Note: the PDK is modified. The flow below ran on ASAP7 with modified .lib files, in which the cells' delays, pin capacitances and power were randomly rescaled. The results are therefore not those of the original ASAP7. The other PDK files (.lef, .gds, wire RC) are unchanged.

<file path="src/rtl/jk_sequence_driver.sv">
// Purpose : drives a JK flip-flop bit by bit toward a target pattern and checks that Q lands on each bit.
// Latency : 2 cycles per bit plus 1 DONE cycle (2*PATTERN_W+1 busy cycles); J/K/enable are registered.
// Backpr. : none; start is only honoured in IDLE, and start while busy is dropped.
module jk_sequence_driver #(
    parameter int PATTERN_W = 8,
    parameter int CNT_W     = 8
) (
    input  logic                 clk,
    input  logic                 rst,
    input  logic                 start,
    input  logic [PATTERN_W-1:0] pattern,
    input  logic                 Q,
    output logic                 J,
    output logic                 K,
    output logic                 enable,
    output logic                 busy,
    output logic                 done,
    output logic [CNT_W-1:0]     err_count,
    output logic                 pass
);

    localparam int IDX_W = (PATTERN_W > 1) ? $clog2(PATTERN_W) : 1;
    localparam logic [IDX_W-1:0] LAST_IDX = IDX_W'(PATTERN_W - 1);
    localparam logic [CNT_W-1:0] ERR_MAX  = {CNT_W{1'b1}};

    typedef enum logic [1:0] {
        S_IDLE,
        S_DRIVE,
        S_CHECK,
        S_DONE
    } state_t;

    state_t               state_q, state_d;
    logic [PATTERN_W-1:0] pat_q, pat_d;
    logic [IDX_W-1:0]     idx_q, idx_d;
    logic                 j_q, j_d;
    logic                 k_q, k_d;
    logic                 en_q, en_d;
    logic                 busy_q, busy_d;
    logic                 done_q, done_d;
    logic                 pass_q, pass_d;
    logic [CNT_W-1:0]     err_q, err_d;

    logic [IDX_W-1:0]     nxt_idx;
    logic                 nxt_t;
    logic [CNT_W-1:0]     err_next;

    // Next-state, excitation and scoreboard logic; excitation always uses the live Q.
    always_comb begin
        state_d  = state_q;
        pat_d    = pat_q;
        idx_d    = idx_q;
        j_d      = j_q;
        k_d      = k_q;
        en_d     = en_q;
        busy_d   = busy_q;
        done_d   = done_q;
        pass_d   = pass_q;
        err_d    = err_q;
        nxt_idx  = idx_q + IDX_W'(1);
        nxt_t    = pat_q[nxt_idx];
        err_next = err_q;
        if ((Q != pat_q[idx_q]) && (err_q != ERR_MAX)) begin
            err_next = err_q + CNT_W'(1);
        end

        case (state_q)
            S_IDLE: begin
                if (start) begin
                    pat_d   = pattern;
                    err_d   = '0;
                    pass_d  = 1'b0;
                    idx_d   = '0;
                    // Hold when Q already equals the target, otherwise set or reset; never toggle.
                    j_d     = ~Q & pattern[0];
                    k_d     = Q & ~pattern[0];
                    en_d    = 1'b1;
                    busy_d  = 1'b1;
                    state_d = S_DRIVE;
                end
            end
            S_DRIVE: begin
                j_d     = 1'b0;
                k_d     = 1'b0;
                en_d    = 1'b0;
                state_d = S_CHECK;
            end
            S_CHECK: begin
                err_d = err_next;
                if (idx_q == LAST_IDX) begin
                    done_d  = 1'b1;
                    pass_d  = (err_next == '0);
                    state_d = S_DONE;
                end else begin
                    idx_d   = nxt_idx;
                    j_d     = ~Q & nxt_t;
                    k_d     = Q & ~nxt_t;
                    en_d    = 1'b1;
                    state_d = S_DRIVE;
                end
            end
            S_DONE: begin
                done_d  = 1'b0;
                busy_d  = 1'b0;
                state_d = S_IDLE;
            end
            default: begin
                state_d = S_IDLE;
            end
        endcase
    end

    // State register with synchronous reset that overrides everything, mid-run included.
    always_ff @(posedge clk) begin
        if (rst) begin
            state_q <= S_IDLE;
            pat_q   <= '0;
            idx_q   <= '0;
            j_q     <= 1'b0;
            k_q     <= 1'b0;
            en_q    <= 1'b0;
            busy_q  <= 1'b0;
            done_q  <= 1'b0;
            pass_q  <= 1'b0;
            err_q   <= '0;
        end else begin
            state_q <= state_d;
            pat_q   <= pat_d;
            idx_q   <= idx_d;
            j_q     <= j_d;
            k_q     <= k_d;
            en_q    <= en_d;
            busy_q  <= busy_d;
            done_q  <= done_d;
            pass_q  <= pass_d;
            err_q   <= err_d;
        end
    end

    assign J         = j_q;
    assign K         = k_q;
    assign enable    = en_q;
    assign busy      = busy_q;
    assign done      = done_q;
    assign err_count = err_q;
    assign pass      = pass_q;

endmodule

</file>
<file path="config.mk">
export PLATFORM = asap7
export DESIGN_NAME = jk_sequence_driver
export DESIGN_NICKNAME = d
export VERILOG_FILES = /design/src/rtl/jk_sequence_driver.sv
export SDC_FILE = /design/constraint.sdc
export NUM_CORES = 1
export LEC_CHECK = 0
export ABC_AREA = 0
export BC_NLDM_LIB_FILES = /design/modified/asap7sc7p5t_AO_RVT_FF_nldm_211120.lib /design/modified/asap7sc7p5t_INVBUF_RVT_FF_nldm_220122.lib /design/modified/asap7sc7p5t_OA_RVT_FF_nldm_211120.lib /design/modified/asap7sc7p5t_SIMPLE_RVT_FF_nldm_211120.lib /design/modified/asap7sc7p5t_SEQ_RVT_FF_nldm_220123.lib
export BUFFER_PORTS_ARGS = -buffer_cell BUFx2_ASAP7_75t_R
export CAP_MARGIN = 0
export CORE_MARGIN = 2.5
export CORE_UTILIZATION = 57
export CORNER = BC
export DETAILED_ROUTE_END_ITERATION = 7
export HOLD_SLACK_MARGIN = 15.0
export PLACE_DENSITY = 0.92
export SYNTH_ARGS = -nofsm -noshare
export SYNTH_HDL_FRONTEND = slang
export SYNTH_SLANG_ARGS = --single-unit
</file>
<file path="constraint.sdc">
# times in ps, capacitances in fF
create_clock -name clk -period 230 [get_ports clk]
set_input_delay 46 -clock clk [delete_from_list [all_inputs] [get_ports clk]]
set_output_delay 46 -clock clk [all_outputs]
set_load 2 [all_outputs]
</file>
<file path="asap7_excerpts/config.mk">
# Excerpt of asap7/config.mk
# A value set with ?= is a default, which the design's own settings replace.
export DONT_USE_CELLS          = *x1p*_ASAP7* *xp*_ASAP7*
export DONT_USE_CELLS          += SDF* ICG*
export IO_PLACER_H             ?= M4
export IO_PLACER_V             ?= M5
export PLACE_DENSITY ?= 0.60
export MIN_ROUTING_LAYER       ?= M2
export MIN_CLK_ROUTING_LAYER   ?= M4
export MAX_ROUTING_LAYER       ?= M7
</file>
<file path="asap7_excerpts/tech.lef">
# Excerpt of asap7/lef/asap7_tech_1x_201209.lef
LAYER M2
  TYPE ROUTING ;
  DIRECTION HORIZONTAL ;
  WIDTH 0.018 ;
  PITCH 0.045 0.036 ;
END M2
LAYER M3
  TYPE ROUTING ;
  DIRECTION VERTICAL ;
  PITCH 0.036 ;
  WIDTH 0.018 ;
END M3
LAYER M4
  TYPE ROUTING ;
  DIRECTION HORIZONTAL ;
  PITCH 0.048 ;
  WIDTH 0.024 ;
END M4
LAYER M5
  TYPE ROUTING ;
  DIRECTION VERTICAL ;
  PITCH 0.048 ;
  WIDTH 0.024 ;
END M5
LAYER M6
  TYPE ROUTING ;
  DIRECTION HORIZONTAL ;
  PITCH 0.064 ;
  WIDTH 0.032 ;
END M6
LAYER M7
  TYPE ROUTING ;
  DIRECTION VERTICAL ;
  PITCH 0.064 ;
  WIDTH 0.032 ;
  TYPE ROUTING ;
  DIRECTION VERTICAL ;
END M7
# Excerpt of asap7/lef/asap7sc7p5t_28_R_1x_220121a.lef
SITE asap7sc7p5t
  CLASS CORE ;
  SIZE 0.054 BY 0.270 ;
END asap7sc7p5t
</file>
<file path="asap7_excerpts/setRC.tcl">
# Excerpt of asap7/setRC.tcl
# kohm/um and fF/um, for estimates until the routed wires are extracted.
set_layer_rc -layer M2 -resistance 4.62311E-02 -capacitance 1.84542E-01
set_layer_rc -layer M3 -resistance 3.63251E-02 -capacitance 1.53955E-01
set_layer_rc -layer M4 -resistance 2.03083E-02 -capacitance 1.89434E-01
set_layer_rc -layer M5 -resistance 1.93005E-02 -capacitance 1.71593E-01
set_layer_rc -layer M6 -resistance 1.18619E-02 -capacitance 1.76146E-01
set_layer_rc -layer M7 -resistance 1.25311E-02 -capacitance 1.47030E-01
set_wire_rc -signal -resistance 3.23151E-02 -capacitance 1.73323E-01
set_wire_rc -clock -resistance 5.13971E-02 -capacitance 1.44549E-01
</file>
<file path="asap7_excerpts/modified/cells.lib">
/* modified .lib (not the original values) */
/* Excerpt of the modified library that the flow read. Cells: for some kinds of gate, the type with
   the most total area after synthesis (run 1). It also covers part of the worst setup path after
   layout (run 1). Delay tables are given for some arcs of that path, cut to the rows and columns
   near its slews and loads. Of an arc's conditions, only those that set its delay on the path are
   kept. Further tables are examples, with their first few index points only. Units and nominal
   conditions, the same in each file, are given once. Other cells, attributes and tables are
   omitted. */
/* /design/modified/asap7sc7p5t_AO_RVT_FF_nldm_211120.lib (modified) */
library (asap7sc7p5t_AO_RVT_FF_nldm_211120) {
  delay_model : table_lookup;
  capacitive_load_unit (1,ff);
  leakage_power_unit : "1pW";
  time_unit : "1ps";
  voltage_unit : "1V";
  nom_voltage : 0.77;
  lu_table_template (delay_template_7x7_x1) {
    variable_1 : input_net_transition;
    variable_2 : total_output_net_capacitance;
  }
  power_lut_template (power_template_7x7_x1) {
    variable_1 : input_transition_time;
    variable_2 : total_output_net_capacitance;
  }
  cell (AO211x2_ASAP7_75t_R) {
    area : 0.23328;
    pin (Y) {
      direction : output;
      function : "(A1 * A2) + (B) + (C)";
      timing () {
        related_pin : "C";
        timing_sense : positive_unate;
        timing_type : combinational;
        when : "(A1 * !A2 * !B)";
        cell_fall (delay_template_7x7_x1) {
          index_1 ("5, 10");
          index_2 ("1.44, 2.88");
          values ( \
            "10.2689, 11.8641", \
            "11.1555, 12.7522" \
          );
        }
      }
    }
    pin (A1) {
      direction : input;
      capacitance : 0.73929;
    }
    pin (A2) {
      direction : input;
      capacitance : 0.700546;
    }
    pin (B) {
      direction : input;
      capacitance : 0.6688;
    }
    pin (C) {
      direction : input;
      capacitance : 0.698608;
    }
  }
  cell (AO21x1_ASAP7_75t_R) {
    area : 0.08748;
    leakage_power () {
      value : 86.1159;
    }
    pin (Y) {
      direction : output;
      function : "(A1 * A2) + (B)";
      internal_power () {
        related_pin : "B";
        when : "(!A1 * !A2)";
        rise_power (power_template_7x7_x1) {
          index_1 ("5, 10, 20");
          index_2 ("0.72, 1.44");
          values ( \
            "0.110861, 0.116076", \
            "0.105538, 0.10983", \
            "0.102421, 0.106311" \
          );
        }
      }
    }
    pin (A1) {
      direction : input;
      capacitance : 0.458806;
    }
    pin (A2) {
      direction : input;
      capacitance : 0.469288;
    }
    pin (B) {
      direction : input;
      capacitance : 0.469503;
    }
  }
  cell (AOI21x1_ASAP7_75t_R) {
    area : 0.11664;
    pin (Y) {
      direction : output;
      function : "(!A1 * !B) + (!A2 * !B)";
      timing () {
        related_pin : "A1";
        timing_sense : negative_unate;
        timing_type : combinational;
        cell_rise (delay_template_7x7_x1) {
          index_1 ("10, 20");
          index_2 ("0.36, 0.72");
          values ( \
            "4.42134, 5.1586", \
            "5.24461, 6.09354" \
          );
        }
      }
    }
    pin (A1) {
      direction : input;
      capacitance : 0.917445;
    }
    pin (A2) {
      direction : input;
      capacitance : 0.80643;
    }
    pin (B) {
      direction : input;
      capacitance : 0.918799;
    }
  }
}
/* /design/modified/asap7sc7p5t_INVBUF_RVT_FF_nldm_220122.lib (modified) */
library (asap7sc7p5t_INVBUF_RVT_FF_nldm_211120) {
  lu_table_template (delay_template_7x7_x1) {
    variable_1 : input_net_transition;
    variable_2 : total_output_net_capacitance;
  }
  cell (BUFx2_ASAP7_75t_R) {
    area : 0.0729;
    leakage_power () {
      value : 138.296;
    }
    pin (Y) {
      direction : output;
      function : "A";
      timing () {
        related_pin : "A";
        timing_sense : positive_unate;
        timing_type : combinational;
        cell_rise (delay_template_7x7_x1) {
          index_1 ("5, 10");
          index_2 ("1.44, 2.88, 5.76");
          values ( \
            "10.3947, 12.2681, 15.59", \
            "11.6438, 13.5123, 16.8363" \
          );
        }
      }
    }
    pin (A) {
      direction : input;
      capacitance : 0.513567;
    }
  }
  cell (INVx1_ASAP7_75t_R) {
    area : 0.04374;
    leakage_power () {
      value : 37.5086;
    }
    pin (Y) {
      direction : output;
      function : "!A";
      timing () {
        related_pin : "A";
        timing_sense : negative_unate;
        timing_type : combinational;
        cell_rise (delay_template_7x7_x1) {
          index_1 ("5, 10");
          index_2 ("0.72, 1.44, 2.88");
          values ( \
            "3.29476, 4.54755, 7.0007", \
            "4.23236, 5.61434, 8.05645" \
          );
        }
      }
    }
    pin (A) {
      direction : input;
      capacitance : 0.581159;
    }
  }
}
/* /design/modified/asap7sc7p5t_OA_RVT_FF_nldm_211120.lib (modified) */
library (asap7sc7p5t_OA_RVT_FF_nldm_211120) {
  lu_table_template (delay_template_7x7_x1) {
    variable_1 : input_net_transition;
    variable_2 : total_output_net_capacitance;
  }
  cell (OA211x2_ASAP7_75t_R) {
    area : 0.11664;
    leakage_power () {
      value : 171.397;
    }
    pin (Y) {
      direction : output;
      function : "(A1 * B * C) + (A2 * B * C)";
      timing () {
        related_pin : "B";
        timing_sense : positive_unate;
        timing_type : combinational;
        when : "(A1 * A2 * C)";
        cell_fall (delay_template_7x7_x1) {
          index_1 ("5, 10");
          index_2 ("1.44, 2.88, 5.76");
          values ( \
            "16.6211, 18.4924, 21.4649", \
            "17.6504, 19.5196, 22.4989" \
          );
        }
      }
    }
    pin (A1) {
      direction : input;
      capacitance : 0.465403;
    }
    pin (A2) {
      direction : input;
      capacitance : 0.49056;
    }
    pin (B) {
      direction : input;
      capacitance : 0.375835;
    }
    pin (C) {
      direction : input;
      capacitance : 0.384644;
    }
  }
}
/* /design/modified/asap7sc7p5t_SIMPLE_RVT_FF_nldm_211120.lib (modified) */
library (asap7sc7p5t_SIMPLE_RVT_FF_nldm_250407) {
  lu_table_template (delay_template_7x7) {
    variable_1 : input_net_transition;
    variable_2 : total_output_net_capacitance;
  }
  power_lut_template (power_template_7x7) {
    variable_1 : input_transition_time;
    variable_2 : total_output_net_capacitance;
  }
  cell (AND2x2_ASAP7_75t_R) {
    area : 0.08748;
    cell_leakage_power : 111.495;
    leakage_power () {
      value : 111.495;
    }
    pin (Y) {
      direction : output;
      function : "(A * B)";
      timing () {
        related_pin : "A";
        timing_sense : positive_unate;
        timing_type : combinational;
        cell_fall (delay_template_7x7) {
          index_1 ("10, 20, 40, 80");
          index_2 ("1.44, 2.88");
          values ( \
            "14.1812, 16.1216", \
            "17.0415, 18.9829", \
            "21.5702, 23.5972", \
            "27.9844, 30.1806" \
          );
        }
      }
    }
    pin (A) {
      direction : input;
      capacitance : 0.605114;
    }
    pin (B) {
      direction : input;
      capacitance : 0.617402;
    }
  }
  cell (NAND2x1_ASAP7_75t_R) {
    area : 0.08748;
    cell_leakage_power : 84.7064;
    leakage_power () {
      value : 84.7064;
    }
    pin (Y) {
      direction : output;
      function : "(!A) + (!B)";
      timing () {
        related_pin : "A";
        timing_sense : negative_unate;
        timing_type : combinational;
        cell_rise (delay_template_7x7) {
          index_1 ("5, 10");
          index_2 ("0.72, 1.44, 2.88");
          values ( \
            "4.65296, 5.85432, 8.18958", \
            "5.63639, 6.84492, 9.19608" \
          );
        }
      }
      internal_power () {
        related_pin : "B";
        rise_power (power_template_7x7) {
          index_1 ("5, 10");
          index_2 ("0.72, 1.44, 2.88");
          values ( \
            "0.165755, 0.181224, 0.195377", \
            "0.151178, 0.164599, 0.180209" \
          );
        }
      }
    }
    pin (A) {
      direction : input;
      capacitance : 0.787655;
    }
    pin (B) {
      direction : input;
      capacitance : 0.788801;
    }
  }
  cell (NOR2x1_ASAP7_75t_R) {
    area : 0.08748;
    cell_leakage_power : 52.7538;
    leakage_power () {
      value : 52.7538;
    }
    pin (Y) {
      direction : output;
      function : "(!A * !B)";
      timing () {
        related_pin : "A";
        timing_sense : negative_unate;
        timing_type : combinational;
        cell_rise (delay_template_7x7) {
          index_1 ("5, 10, 20");
          index_2 ("0.72, 1.44, 2.88");
          values ( \
            "5.83477, 7.45926, 10.6366", \
            "6.88282, 8.55916, 11.7524", \
            "8.23304, 10.2317, 13.7799" \
          );
        }
      }
    }
    pin (A) {
      direction : input;
      capacitance : 1.13302;
    }
    pin (B) {
      direction : input;
      capacitance : 1.14836;
    }
  }
  cell (OR3x1_ASAP7_75t_R) {
    area : 0.08748;
    cell_leakage_power : 89.5522;
    leakage_power () {
      value : 89.5522;
    }
    pin (Y) {
      direction : output;
      function : "(A) + (B) + (C)";
    }
    pin (A) {
      direction : input;
      capacitance : 0.627547;
    }
    pin (B) {
      direction : input;
      capacitance : 0.58866;
    }
    pin (C) {
      direction : input;
      capacitance : 0.620417;
    }
  }
  cell (OR4x1_ASAP7_75t_R) {
    area : 0.10206;
    pin (Y) {
      direction : output;
      function : "(A) + (B) + (C) + (D)";
      timing () {
        related_pin : "C";
        timing_sense : positive_unate;
        timing_type : combinational;
        cell_fall (delay_template_7x7) {
          index_1 ("5, 10, 20, 40");
          index_2 ("0.72, 1.44, 2.88");
          values ( \
            "27.0119, 30.1249, 35.2056", \
            "27.9768, 31.0754, 36.1619", \
            "29.8851, 32.9799, 38.0667", \
            "33.0983, 36.31, 41.4606" \
          );
        }
      }
    }
    pin (A) {
      direction : input;
      capacitance : 0.630653;
    }
    pin (B) {
      direction : input;
      capacitance : 0.589099;
    }
    pin (C) {
      direction : input;
      capacitance : 0.587841;
    }
    pin (D) {
      direction : input;
      capacitance : 0.605225;
    }
  }
  cell (XNOR2x2_ASAP7_75t_R) {
    area : 0.16038;
    cell_leakage_power : 284.032;
    leakage_power () {
      value : 284.032;
    }
    pin (Y) {
      direction : output;
      function : "(A * B) + (!A * !B)";
      timing () {
        related_pin : "A";
        timing_sense : non_unate;
        timing_type : combinational;
        cell_rise (delay_template_7x7) {
          index_1 ("5, 10, 20");
          index_2 ("1.44, 2.88");
          values ( \
            "11.8191, 13.1115", \
            "12.4777, 13.7732", \
            "13.6304, 14.9242" \
          );
        }
      }
    }
    pin (A) {
      direction : input;
      capacitance : 0.930726;
    }
    pin (B) {
      direction : input;
      capacitance : 0.872332;
    }
  }
}
/* /design/modified/asap7sc7p5t_SEQ_RVT_FF_nldm_220123.lib (modified) */
library (asap7sc7p5t_SEQ_RVT_FF_nldm_220123) {
  lu_table_template (delay_template_7x7) {
    variable_1 : input_net_transition;
    variable_2 : total_output_net_capacitance;
  }
  power_lut_template (passive_power_template_7x1) {
    variable_1 : input_transition_time;
  }
  cell (DFFHQNx1_ASAP7_75t_R) {
    area : 0.2916;
    leakage_power () {
      value : 200.428;
    }
    pin (QN) {
      direction : output;
      function : "IQN";
      timing () {
        related_pin : "CLK";
        timing_sense : non_unate;
        timing_type : rising_edge;
        cell_fall (delay_template_7x7) {
          index_1 ("10, 20, 40");
          index_2 ("2.88, 5.76, 11.52");
          values ( \
            "26.2879, 31.6919, 40.6973", \
            "27.941, 33.3467, 42.3706", \
            "30.3321, 35.7378, 44.7553" \
          );
        }
      }
    }
    pin (CLK) {
      direction : input;
      capacitance : 0.475029;
      internal_power () {
        when : "(!D * !QN)";
        fall_power (passive_power_template_7x1) {
          index_1 ("5, 10");
          values ( \
            "0.510957, 0.506832" \
          );
        }
      }
    }
    pin (D) {
      direction : input;
      capacitance : 0.565429;
    }
    ff (IQN,IQNN) {
      clocked_on : "CLK";
      next_state : "!D";
    }
  }
}
</file>
# results with the modified .lib
Use of the excerpt's cells after synthesis (run 1)
- cells by type (cell ; count ; total area (µm²)):
    DFFHQNx1 ; 27 ; 7.873
    AO21x1 ; 20 ; 1.750
    NAND2x1 ; 19 ; 1.662
    OA211x2 ; 14 ; 1.633
    AOI21x1 ; 12 ; 1.400
    BUFx2 ; 17 ; 1.239
    INVx1 ; 25 ; 1.094
    NOR2x1 ; 10 ; 0.875
    AND2x2 ; 9 ; 0.787
    OR3x1 ; 9 ; 0.787
    OR4x1 ; 6 ; 0.612
    AO211x2 ; 1 ; 0.233
    XNOR2x2 ; 1 ; 0.160
    other types (16) ; 37 ; 4.039
    total ; 207 ; 24.144

Cell delays on the worst setup path of the routed design (run 1)
With extracted wires. A load is pins plus wire; the timer also models wire resistance, so a delay can differ from the table's value at that load.
- path type: register -> register
- clock arrival at the launching flip-flop: 29.8 ps
- arc by arc (cell ; timing arc ; edges ; input wire delay (ps) ; input transition (ps) ; fanout ; load (fF) ; arc delay (ps)):
    DFFHQNx1 ; CLK -> QN ; rise -> fall ; 0.0 ; 27.6 ; 13 ; 10.23 ; 40.4
    AND2x2 ; A -> Y ; fall -> fall ; 1.0 ; 39.1 ; 1 ; 0.77 ; 20.4
    AO211x2 ; C -> Y ; fall -> fall ; 0.1 ; 5.7 ; 1 ; 0.43 ; 9.3
    OA211x2 ; B -> Y ; fall -> fall ; 0.0 ; 3.5 ; 4 ; 3.62 ; 18.8
    OR4x1 ; C -> Y ; fall -> fall ; 0.3 ; 11.2 ; 4 ; 2.70 ; 35.6
    AND2x2 ; B -> Y ; fall -> fall ; 0.2 ; 22.1 ; 5 ; 4.05 ; 19.6
    OR4x1 ; C -> Y ; fall -> fall ; 0.5 ; 12.4 ; 1 ; 1.03 ; 29.7
    AOI21x1 ; A1 -> Y ; fall -> rise ; 0.1 ; 12.5 ; 1 ; 0.68 ; 5.3
- data arrival time: 211.3 ps
- required time: 257.7 ps
- setup slack: 46.3 ps

# results with the modified .lib
==> flow_metrics.tcl, run 1 <==
set metrics [dict create \
    seq_power_share_pct 51.5 \
    grt_max_degree 18 \
    grt_pass1_vias 1687 \
    die_area_sq_um 132 \
    yosysSeqAreaShare_pct 32.6 \
    first_iter_violations 30 \
    fp.dieW_um 11.5 \
    timing.rr.start "idx_q[1]$_SDFFE_PP0P_" \
    crit_buf_inv 0 \
    cp_slowest_cell "DFFHQNx1" \
    rsz0062_at_grt "no" \
    fp-row-count 23 \
    p_per_area_nw_per_um2 10200 \
    numPortBuffers 25 \
    cts_max_level 1 \
    criticalPathCategory "reg2reg" \
    startpoint_type "flip-flop" \
    tns_ps 0 \
    tightest_slew_ps 48.8 \
    clk_path_buf_depth 2 \
    status "completed" \
    power_frac_clock_pct 25.8 \
    synth.avg_cell_area_sq_um 0.117 \
    final-max-slew-violation-count 0 \
    crit_arrival_ps 211 \
    ctsHoldBuffers 0 \
    drt-pass1-iter-count 2 \
    cts.sinks 27 \
    cts_setup_buffers 0 \
    fin_crit_ps 184 \
    cp_cell_sequence "AND2x2 -> AO211x2 -> OA211x2 -> OR4x1 -> AND2x2 -> OR4x1 -> AOI21x1" \
    fmax_mhz 5440 \
    yosys.cell_types.count 29 \
    syn_inst 207 \
    instances_no_fill 264 \
    io_pins 26 \
    hold_slack_ps 27.5 \
    path_delay_family "simple AND/OR/NAND/NOR gates" \
    fillers 218 \
    via_count 1814 \
    setup_violations 0 \
    cpPeakStageDelay_ps 40 \
    grt_usage_pct 4.30 \
    cts.clk_slew.worst_paths_ps 28 \
    drc 0 \
    nets 231 \
    min_from "done$_SDFFE_PP0P_" \
    grt_pass1_wl_um 773 \
    drive_above_1_share_pct 32.1 \
    place_ws_ps 44.0 \
    hold_path_class "reg2reg" \
    leakagePower_uw 0.0209 \
    overflow 0 \
    cts-buffers-inserted 3 \
    area_growth_pct 8.58 \
    hpwl_um 371 \
    p_comb_share_pct 22.8 \
    via_per_inst 6.87 \
    clk_latency_ps 31 \
    wire_per_inst_um 1.80 \
    synth_area_sq_um 24.1 \
    p_int_uw 174 \
    worstPathRequired_ps 258 \
    cts_resized 0 \
    irDropWorstVdd_mv 3.33 \
    cts-root-buf "BUFx2" \
    relSlewSlack_pct 84.7 \
    gp_congestion 0.479 \
    core_sq_um 39.9 \
    ys.warnings.count 1 \
    synth_nets 219 \
    p_switching_uw 92.0 \
    wirelength_um 476 \
    cts_tree "done" \
    netSwitchingFraction_pct 34.5 \
    fin_crit_sh_pct 79.9 \
    synth_seq_cells 27 \
    critPathCaptureType "flip-flop" \
    die_h_um 11.5 \
    num_antenna_cells 0 \
    max_cap_viol_count 0 \
    ant_nets 0 \
    path_max_fanout 13 \
    dp_cells 260 \
    critPathLaunch "idx_q[1]$_SDFFE_PP0P_" \
    fin_ws_ps 46.3 \
    initial_utilization_pct 60.5 \
    fin_skew_ps 4.00 \
    p_total_uw 266 \
    hold_viol 0 \
]
==> cell usage after synthesis <==
cell type,count,area share (%)
DFFHQNx1,27,33
INVx1,25,4.5
AO21x1,20,7.2
NAND2x1,19,6.9
BUFx2,17,5.1
OA211x2,14,6.8
AOI21x1,12,5.8
NOR2x1,10,3.6
AND2x2,9,3.3
OR3x1,9,3.3
OA21x2,8,3.4
OR4x1,6,2.5
OAI21x1,5,2.4
AND4x1,4,1.7
OR2x2,4,1.4
AND3x1,3,1.1
AO32x1,3,1.4
AND5x1,1,0.48
AO211x2,1,0.97
AO21x2,1,0.42
AO22x1,1,0.54
AOI211x1,1,0.72
BUFx3,1,0.36
BUFx6f,1,0.60
OAI22x1,1,0.60
OR3x4,1,0.54
OR4x2,1,0.48
OR5x1,1,0.48
XNOR2x2,1,0.66
==> worst register-to-register path: stages, from the launching register on <==
cell	delay [ps]
DFFHQNx1	40
AND2x2	21
AO211x2	9
OA211x2	19
OR4x1	36
AND2x2	20
OR4x1	30
AOI21x1	5
==> path summary, 6_finish.rpt <==
path | to | slack, ps | depth (start not counted)
setup reg to reg | err_count[5]$_SDFFE_PP0P_ | 46 | 7
hold / removal | done$_SDFFE_PP0P_ | 28 | 2
setup / recovery | err_count[5]$_SDFFE_PP0P_ | 46 | 7
hold reg to reg | done$_SDFFE_PP0P_ | 28 | 2
==> layout make-up <==
class	count	area (sq um)	area share, %
multi-input combinational	136	13.7	52.3
sequential	27	7.87	30.0
timing repair buffer	26	1.91	7.29
tap	46	1.34	5.12
inverter	25	1.09	4.17
clock buffer	4	0.292	1.11
==> state kept, by name, summed over array words and instances (netlist names) <==
name / cells
state_q: 2
J: 1
busy: 1
pat_q: 8
K: 1
err_count: 8
idx_q: 3
pass: 1
done: 1
enable: 1
==> cell families (layout without fill, tap and decap cells) <==
group,Yosys count,after routing,synth area share (%)
flops,27,27,32.6
buf+inv,44,55,10.6
simple gates,68,68,25.8
compound gates,67,67,30.3
xor+xnor,1,1,0.664
==> through the flow <==
step | cell area [sq um] | util [%]
after floorplan | 24.1 | -
after global placement | 25.9 | 65.0
after detailed placement | 25.9 | 65.0
after CTS | 26.2 | 65.7
after global routing | 26.2 | 65.7
final | 26.2 | 65.7
==> cells in the final DEF, fill, tap and decap left out, types with 9 or more instances in the layout <==
master    instances
OA211x2          14
AO21x1           20
INVx1            25
BUFx2            29
NOR2x1           10
AOI21x1          12
DFFHQNx1         27
AND2x2            9
NAND2x1          19
OR3x1             9
==> layer usage <==
metal  wire [um]  track usage, %  part of all wire (%)  vias up
M2           182            9.41                    38      952
M5            12            1.06                   2.5        0
M7             0               0                     0        -
M3           222            8.54                    47      114
M1             -               -                     -      730
M4            58            1.78                    12       18
M6             0               0                     0        0
==> power by group through the flow <==
stage	combinational [uW]	clock (uW)	sequential, uW
after detailed placement	60.5	0	142
final	60.7	68.6	137
after global routing	64.3	72.4	138
after global placement	59.5	0	142
after CTS	60.6	68.4	137
after floorplan	54.0	0	140
(Power assumes the default switching activity.)
==> run 2, diff against run 1 <==
==> constraint.sdc (replaced) <==
# times in ps, capacitances in fF
create_clock -name clk -period 170 [get_ports clk]
set_input_delay 34 -clock clk [delete_from_list [all_inputs] [get_ports clk]]
set_output_delay 34 -clock clk [all_outputs]
set_load 2 [all_outputs]
# results with the modified .lib
==> flow_metrics.tcl, run 2 (synthesis results as in run 1) <==
set metrics [dict create \
    grt_max_degree 18 \
    wire_per_inst_um 1.74 \
    via_per_inst 6.78 \
    wirelength_um 493 \
    startpoint_type "flip-flop" \
    cts_tree "done" \
    num_antenna_cells 0 \
    drt-pass1-iter-count 3 \
    nets 250 \
    setup_violations 0 \
    die_area_sq_um 132 \
    tightest_slew_ps 48.8 \
    utilization_pct 70.1 \
    power_frac_clock_pct 24.9 \
    first_iter_violations 41 \
    rsz0062_at_grt "yes" \
    hold_slack_ps 17.8 \
    final-max-slew-violation-count 0 \
    fmax_mhz 5890 \
    core_sq_um 39.9 \
    fp.dieW_um 11.5 \
    io_pins 26 \
    grt_usage_pct 4.47 \
    die_h_um 11.5 \
    tns_ps 0 \
    dp_cells 276 \
    criticalPathCategory "reg2reg" \
    instances_no_fill 283 \
    ctsHoldBuffers 0 \
    wl_m4_um 64 \
    rrSetupSlack_ps 0.3 \
    status "completed" \
    m2_length_um 180 \
    gp_congestion 0.487 \
    cp_slowest_cell "DFFHQNx2" \
    cpPeakStageDelay_ps 33 \
    overflow 0 \
    p_int_uw 240 \
    layout_commonest_cell "BUFx2" \
    drive_above_1_share_pct 38.4 \
    drc 0 \
    netSwitchingFraction_pct 33.9 \
    grt_pass1_vias 1726 \
    worstPathRequired_ps 195 \
    cts.clk_slew.worst_paths_ps 25 \
    seq_power_share_pct 50.7 \
    max_cap_viol_count 0 \
    cts-buffers-inserted 3 \
    fin_skew_ps 2.42 \
    path_max_fanout 7 \
    hold_path_class "in2reg" \
    ant_nets 0 \
    clk_path_buf_depth 2 \
    fin_crit_ps 170 \
    hold_viol 0 \
    p_per_area_nw_per_um2 13000 \
    cts_max_level 1 \
    clk_latency_ps 29 \
    initial_utilization_pct 60.5 \
    cts-root-buf "BUFx2" \
    fin_crit_sh_pct 99.8 \
    cts.sinks 27 \
    leakagePower_uw 0.0253 \
    wl_m3_um 231 \
    crit_arrival_ps 195 \
    numPortBuffers 25 \
    critPathCaptureType "flip-flop" \
    relSlewSlack_pct 84.8 \
    fp-row-count 23 \
    via_count 1918 \
    area_growth_pct 15.8 \
    irDropWorstVdd_mv 4.34 \
    layout_common_cells "BUFx2 (29), DFFHQNx1 (26), INVx1 (25)" \
    hpwl_um 388 \
    cp_cell_sequence "BUFx6f -> NAND2x1 -> OA21x2 -> AOI211x1 -> BUFx3 -> OR3x1 -> AND2x2 -> OA21x2 -> OR3x1 -> INVx1" \
    p_comb_share_pct 24.4 \
    grt_pass1_wl_um 800 \
    p_switching_uw 124 \
]
## run 2: cell count changes in the layout (fill, tap and decap cells not counted)
cell and change:
BUFx6f +1, AO21x2 +1, AO21x1 -1, DFFHQNx1 -1, BUFx3 +18, DFFHQNx2 +1
## run 2: area by class of cell
class | count | area, sq um
Clock buffer | 4 | 0.292
Tap cell | 46 | 1.34
Timing Repair Buffer | 45 | 3.63
Inverter | 25 | 1.09
Fill cell | 218 | 11.9
Multi-Input combinational cell | 136 | 13.7
Sequential cell | 27 | 7.89
## run 2: per-stage QoR
step / total power, uW / area [sq um] / worst slack, ps
after global placement: 275 / 27.4 / -0.173
after detailed placement: 277 / 27.4 / -1.88
after global routing: 376 / 28.0 / -2.36
final: 364 / 28.0 / 0.325
after floorplan: 263 / 24.1 / -2.33
after CTS: 364 / 27.7 / 0.0294
## run 2: routing by layer
layer  up-vias  share of wire [%]  GRT usage (%)
M6           0                  0              0
M5           0                3.4           1.46
M1         768                  -              -
M7           -                  0              0
M4          17                 13           2.05
M2        1016                 37           9.78
M3         117                 47           8.45
## run 2: path summary, 6_finish.rpt
check,start,endpoint,depth (start not counted)
max,idx_q[1]$_SDFFE_PP0P_,err_count[7]$_SDFFE_PP0P_,10
min,pattern[1],pat_q[1]$_SDFFE_PP0P_,2
max reg2reg,idx_q[1]$_SDFFE_PP0P_,err_count[7]$_SDFFE_PP0P_,10
min reg2reg,done$_SDFFE_PP0P_,done$_SDFFE_PP0P_,2
## run 2: worst max-delay path: cells and delay by family, from the launching register on
kind	cells	cell delay (ps)
AOI/OAI and AO/OA	3	33
DFF	1	33
and+or+nand+nor	4	67
buffers and inverters	3	31
## run 2: power groups by stage
stage | registers, uW | logic, uW | clock network, uW
after floorplan | 189 | 73.1 | 0
after global placement | 191 | 84.7 | 0
after detailed placement | 191 | 85.9 | 0
after CTS | 184 | 86.2 | 93.0
after global routing | 185 | 93.2 | 97.4
final | 184 | 88.8 | 90.7
## run 2: repair_timing
action | 4_1_cts | 5_1_grt
setup buffers | 0 | 3
setup endpoints to repair | 2 | 6
resized for setup | 1 | 1
pin swaps | 0 | 7
==> run 3, diff against run 2 <==
--- a/config.mk
+++ b/config.mk
@@ -10,11 +10,11 @@
 export BUFFER_PORTS_ARGS = -buffer_cell BUFx2_ASAP7_75t_R
 export CAP_MARGIN = 0
 export CORE_MARGIN = 2.5
-export CORE_UTILIZATION = 57
+export CORE_UTILIZATION = 62
 export CORNER = BC
 export DETAILED_ROUTE_END_ITERATION = 7
 export HOLD_SLACK_MARGIN = 15.0
-export PLACE_DENSITY = 0.92
+export PLACE_DENSITY = 0.95
 export SYNTH_ARGS = -nofsm -noshare
 export SYNTH_HDL_FRONTEND = slang
 export SYNTH_SLANG_ARGS = --single-unit
==> constraint.sdc (replaced) <==
# times in ps, capacitances in fF
create_clock -name clk -period 210 [get_ports clk]
set_input_delay 42 -clock clk [delete_from_list [all_inputs] [get_ports clk]]
set_output_delay 42 -clock clk [all_outputs]
set_load 2 [all_outputs]
# results with the modified .lib
==> flow_metrics.tcl, run 3 (synthesis results as in run 1) <==
set metrics [dict create \
    status "completed" \
    p_switching_uw 99.0 \
    numPortBuffers 25 \
    hold_depth 2 \
    irDropWorstVdd_mv 3.79 \
    die_area_sq_um 126 \
    via_per_inst 6.87 \
    area_growth_pct 8.34 \
    io_pins 26 \
    grt_max_degree 18 \
    cts.clk_slew.worst_paths_ps 25 \
    drt-pass1-iter-count 3 \
    grt_usage_pct 4.33 \
    path_max_fanout 13 \
    nets 231 \
    fp.dieW_um 11.2 \
    setup_violations 0 \
    power_frac_clock_pct 25.7 \
    cts-buffers-inserted 3 \
    rr_endpoint "err_count[5]$_SDFFE_PP0P_" \
    min_from "pattern[1]" \
    max_cap_viol_count 0 \
    critPathCaptureType "flip-flop" \
    r2r_cells 7 \
    seq_power_share_pct 51.7 \
    initial_utilization_pct 66.0 \
    fillers 205 \
    timing.rr.start "idx_q[1]$_SDFFE_PP0P_" \
    grt_pass1_wl_um 725 \
    startpoint_type "flip-flop" \
    worstPathRequired_ps 234 \
    relSlewSlack_pct 85.2 \
    cts_tree "done" \
    fmax_mhz 5340 \
    leakagePower_uw 0.0209 \
    hpwl_um 352 \
    core_sq_um 36.6 \
    num_antenna_cells 0 \
    hold_viol 0 \
    drc 0 \
    fp-row-count 22 \
    cts-root-buf "BUFx2" \
    clk_latency_ps 30 \
    ant_nets 0 \
    netSwitchingFraction_pct 34.1 \
    tightest_slew_ps 47.5 \
    gp_congestion 0.484 \
    rrSetupSlack_ps 23 \
    first_iter_violations 47 \
    tns_ps 0 \
    wire_per_inst_um 1.71 \
    p_comb_share_pct 22.6 \
    p_per_area_nw_per_um2 11100 \
    wirelength_um 447 \
    cts.sinks 27 \
    drive_above_1_share_pct 32.1 \
    p_int_uw 191 \
    fin_crit_sh_pct 89.2 \
    worstHoldEndpoint "pat_q[1]$_SDFFE_PP0P_" \
    cts_max_level 1 \
    layout_commonest_cell "BUFx2" \
    final-max-slew-violation-count 0 \
    fin_skew_ps 2.77 \
    ctsHoldBuffers 0 \
    crit_arrival_ps 212 \
    hold_slack_ps 25.7 \
    criticalPathCategory "reg2reg" \
    cts_resized 0 \
    hold_path_class "in2reg" \
    rsz0062_at_grt "no" \
    fin_crit_ps 187 \
    die_h_um 11.2 \
    layout_common_cells "BUFx2 (29), DFFHQNx1 (27), INVx1 (25), AO21x1 (20), NAND2x1 (19)" \
    grt_pass1_vias 1569 \
    overflow 0 \
    cts_setup_buffers 0 \
    clk_path_buf_depth 2 \
    via_count 1800 \
]
==> run 3: cell types whose count changed in the layout (fill, tap and decap cells not counted) <==
cell / change
DFFHQNx2: -1
AO21x2: -1
DFFHQNx1: +1
AO21x1: +1
BUFx3: -18
BUFx6f: -1
==> run 3: how the worst max path moves through the flow <==
stage	startpoint	endpoint	cells past startpoint
3_3_place_gp	idx_q[1]$_SDFFE_PP0P_	err_count[4]$_SDFFE_PP0P_	7
2_1_floorplan	err_count[2]$_SDFFE_PP0P_	pass$_SDFFE_PP0P_	7
4_1_cts	idx_q[1]$_SDFFE_PP0P_	err_count[5]$_SDFFE_PP0P_	7
3_5_place_dp	idx_q[1]$_SDFFE_PP0P_	err_count[5]$_SDFFE_PP0P_	7
6_report	idx_q[1]$_SDFFE_PP0P_	err_count[5]$_SDFFE_PP0P_	7
5_1_grt	idx_q[1]$_SDFFE_PP0P_	err_count[5]$_SDFFE_PP0P_	7
==> run 3: layout make-up <==
type                       instances  area, sq um  area share [%]
multi-input combinational        136         13.7            52.4
sequential                        27         7.87            30.1
timing repair buffer              26         1.91            7.30
tap                               44         1.28            4.91
inverter                          25         1.09            4.18
clock buffer                       4        0.292            1.11
==> run 3: critical path, cell delays in order, from the launching register on <==
cell	delay, ps
DFFHQNx1	40
AND2x2	20
AO211x2	9
OA211x2	19
OR4x1	36
AND2x2	20
OR4x1	31
AOI21x1	6
==> run 3: metal layers <==
metal / track usage [%] / wire length, um / up-vias / share of wire, %
M1: - / - / 730 / -
M2: 10.2 / 167 / 922 / 37
M3: 7.77 / 201 / 127 / 45
M4: 1.77 / 59 / 21 / 13
M5: 1.38 / 19 / 0 / 4.3
M6: 0 / 0 / 0 / 0
M7: 0 / 0 / - / 0
==> run 3: metrics by stage <==
step	instance area (sq um)	total power, uW	setup WS, ps	utilization [%]	std cells
4_1_cts	26.2	291	25.3	71.5	262
6_report	26.2	290	22.7	71.5	262
3_5_place_dp	25.9	221	24.9	70.7	258
3_3_place_gp	25.9	220	27.7	70.7	258
5_1_grt	26.2	301	19.4	71.5	262
2_1_floorplan	24.1	213	33.8	-	207
==> run 3: power by group through the flow <==
stage | registers (uW) | logic, uW | clock network [uW]
after global routing | 151 | 69.5 | 80.9
final | 150 | 65.5 | 74.5
after detailed placement | 155 | 65.6 | 0
after CTS | 150 | 65.9 | 75.0
after floorplan | 153 | 59.1 | 0
after global placement | 155 | 65.0 | 0
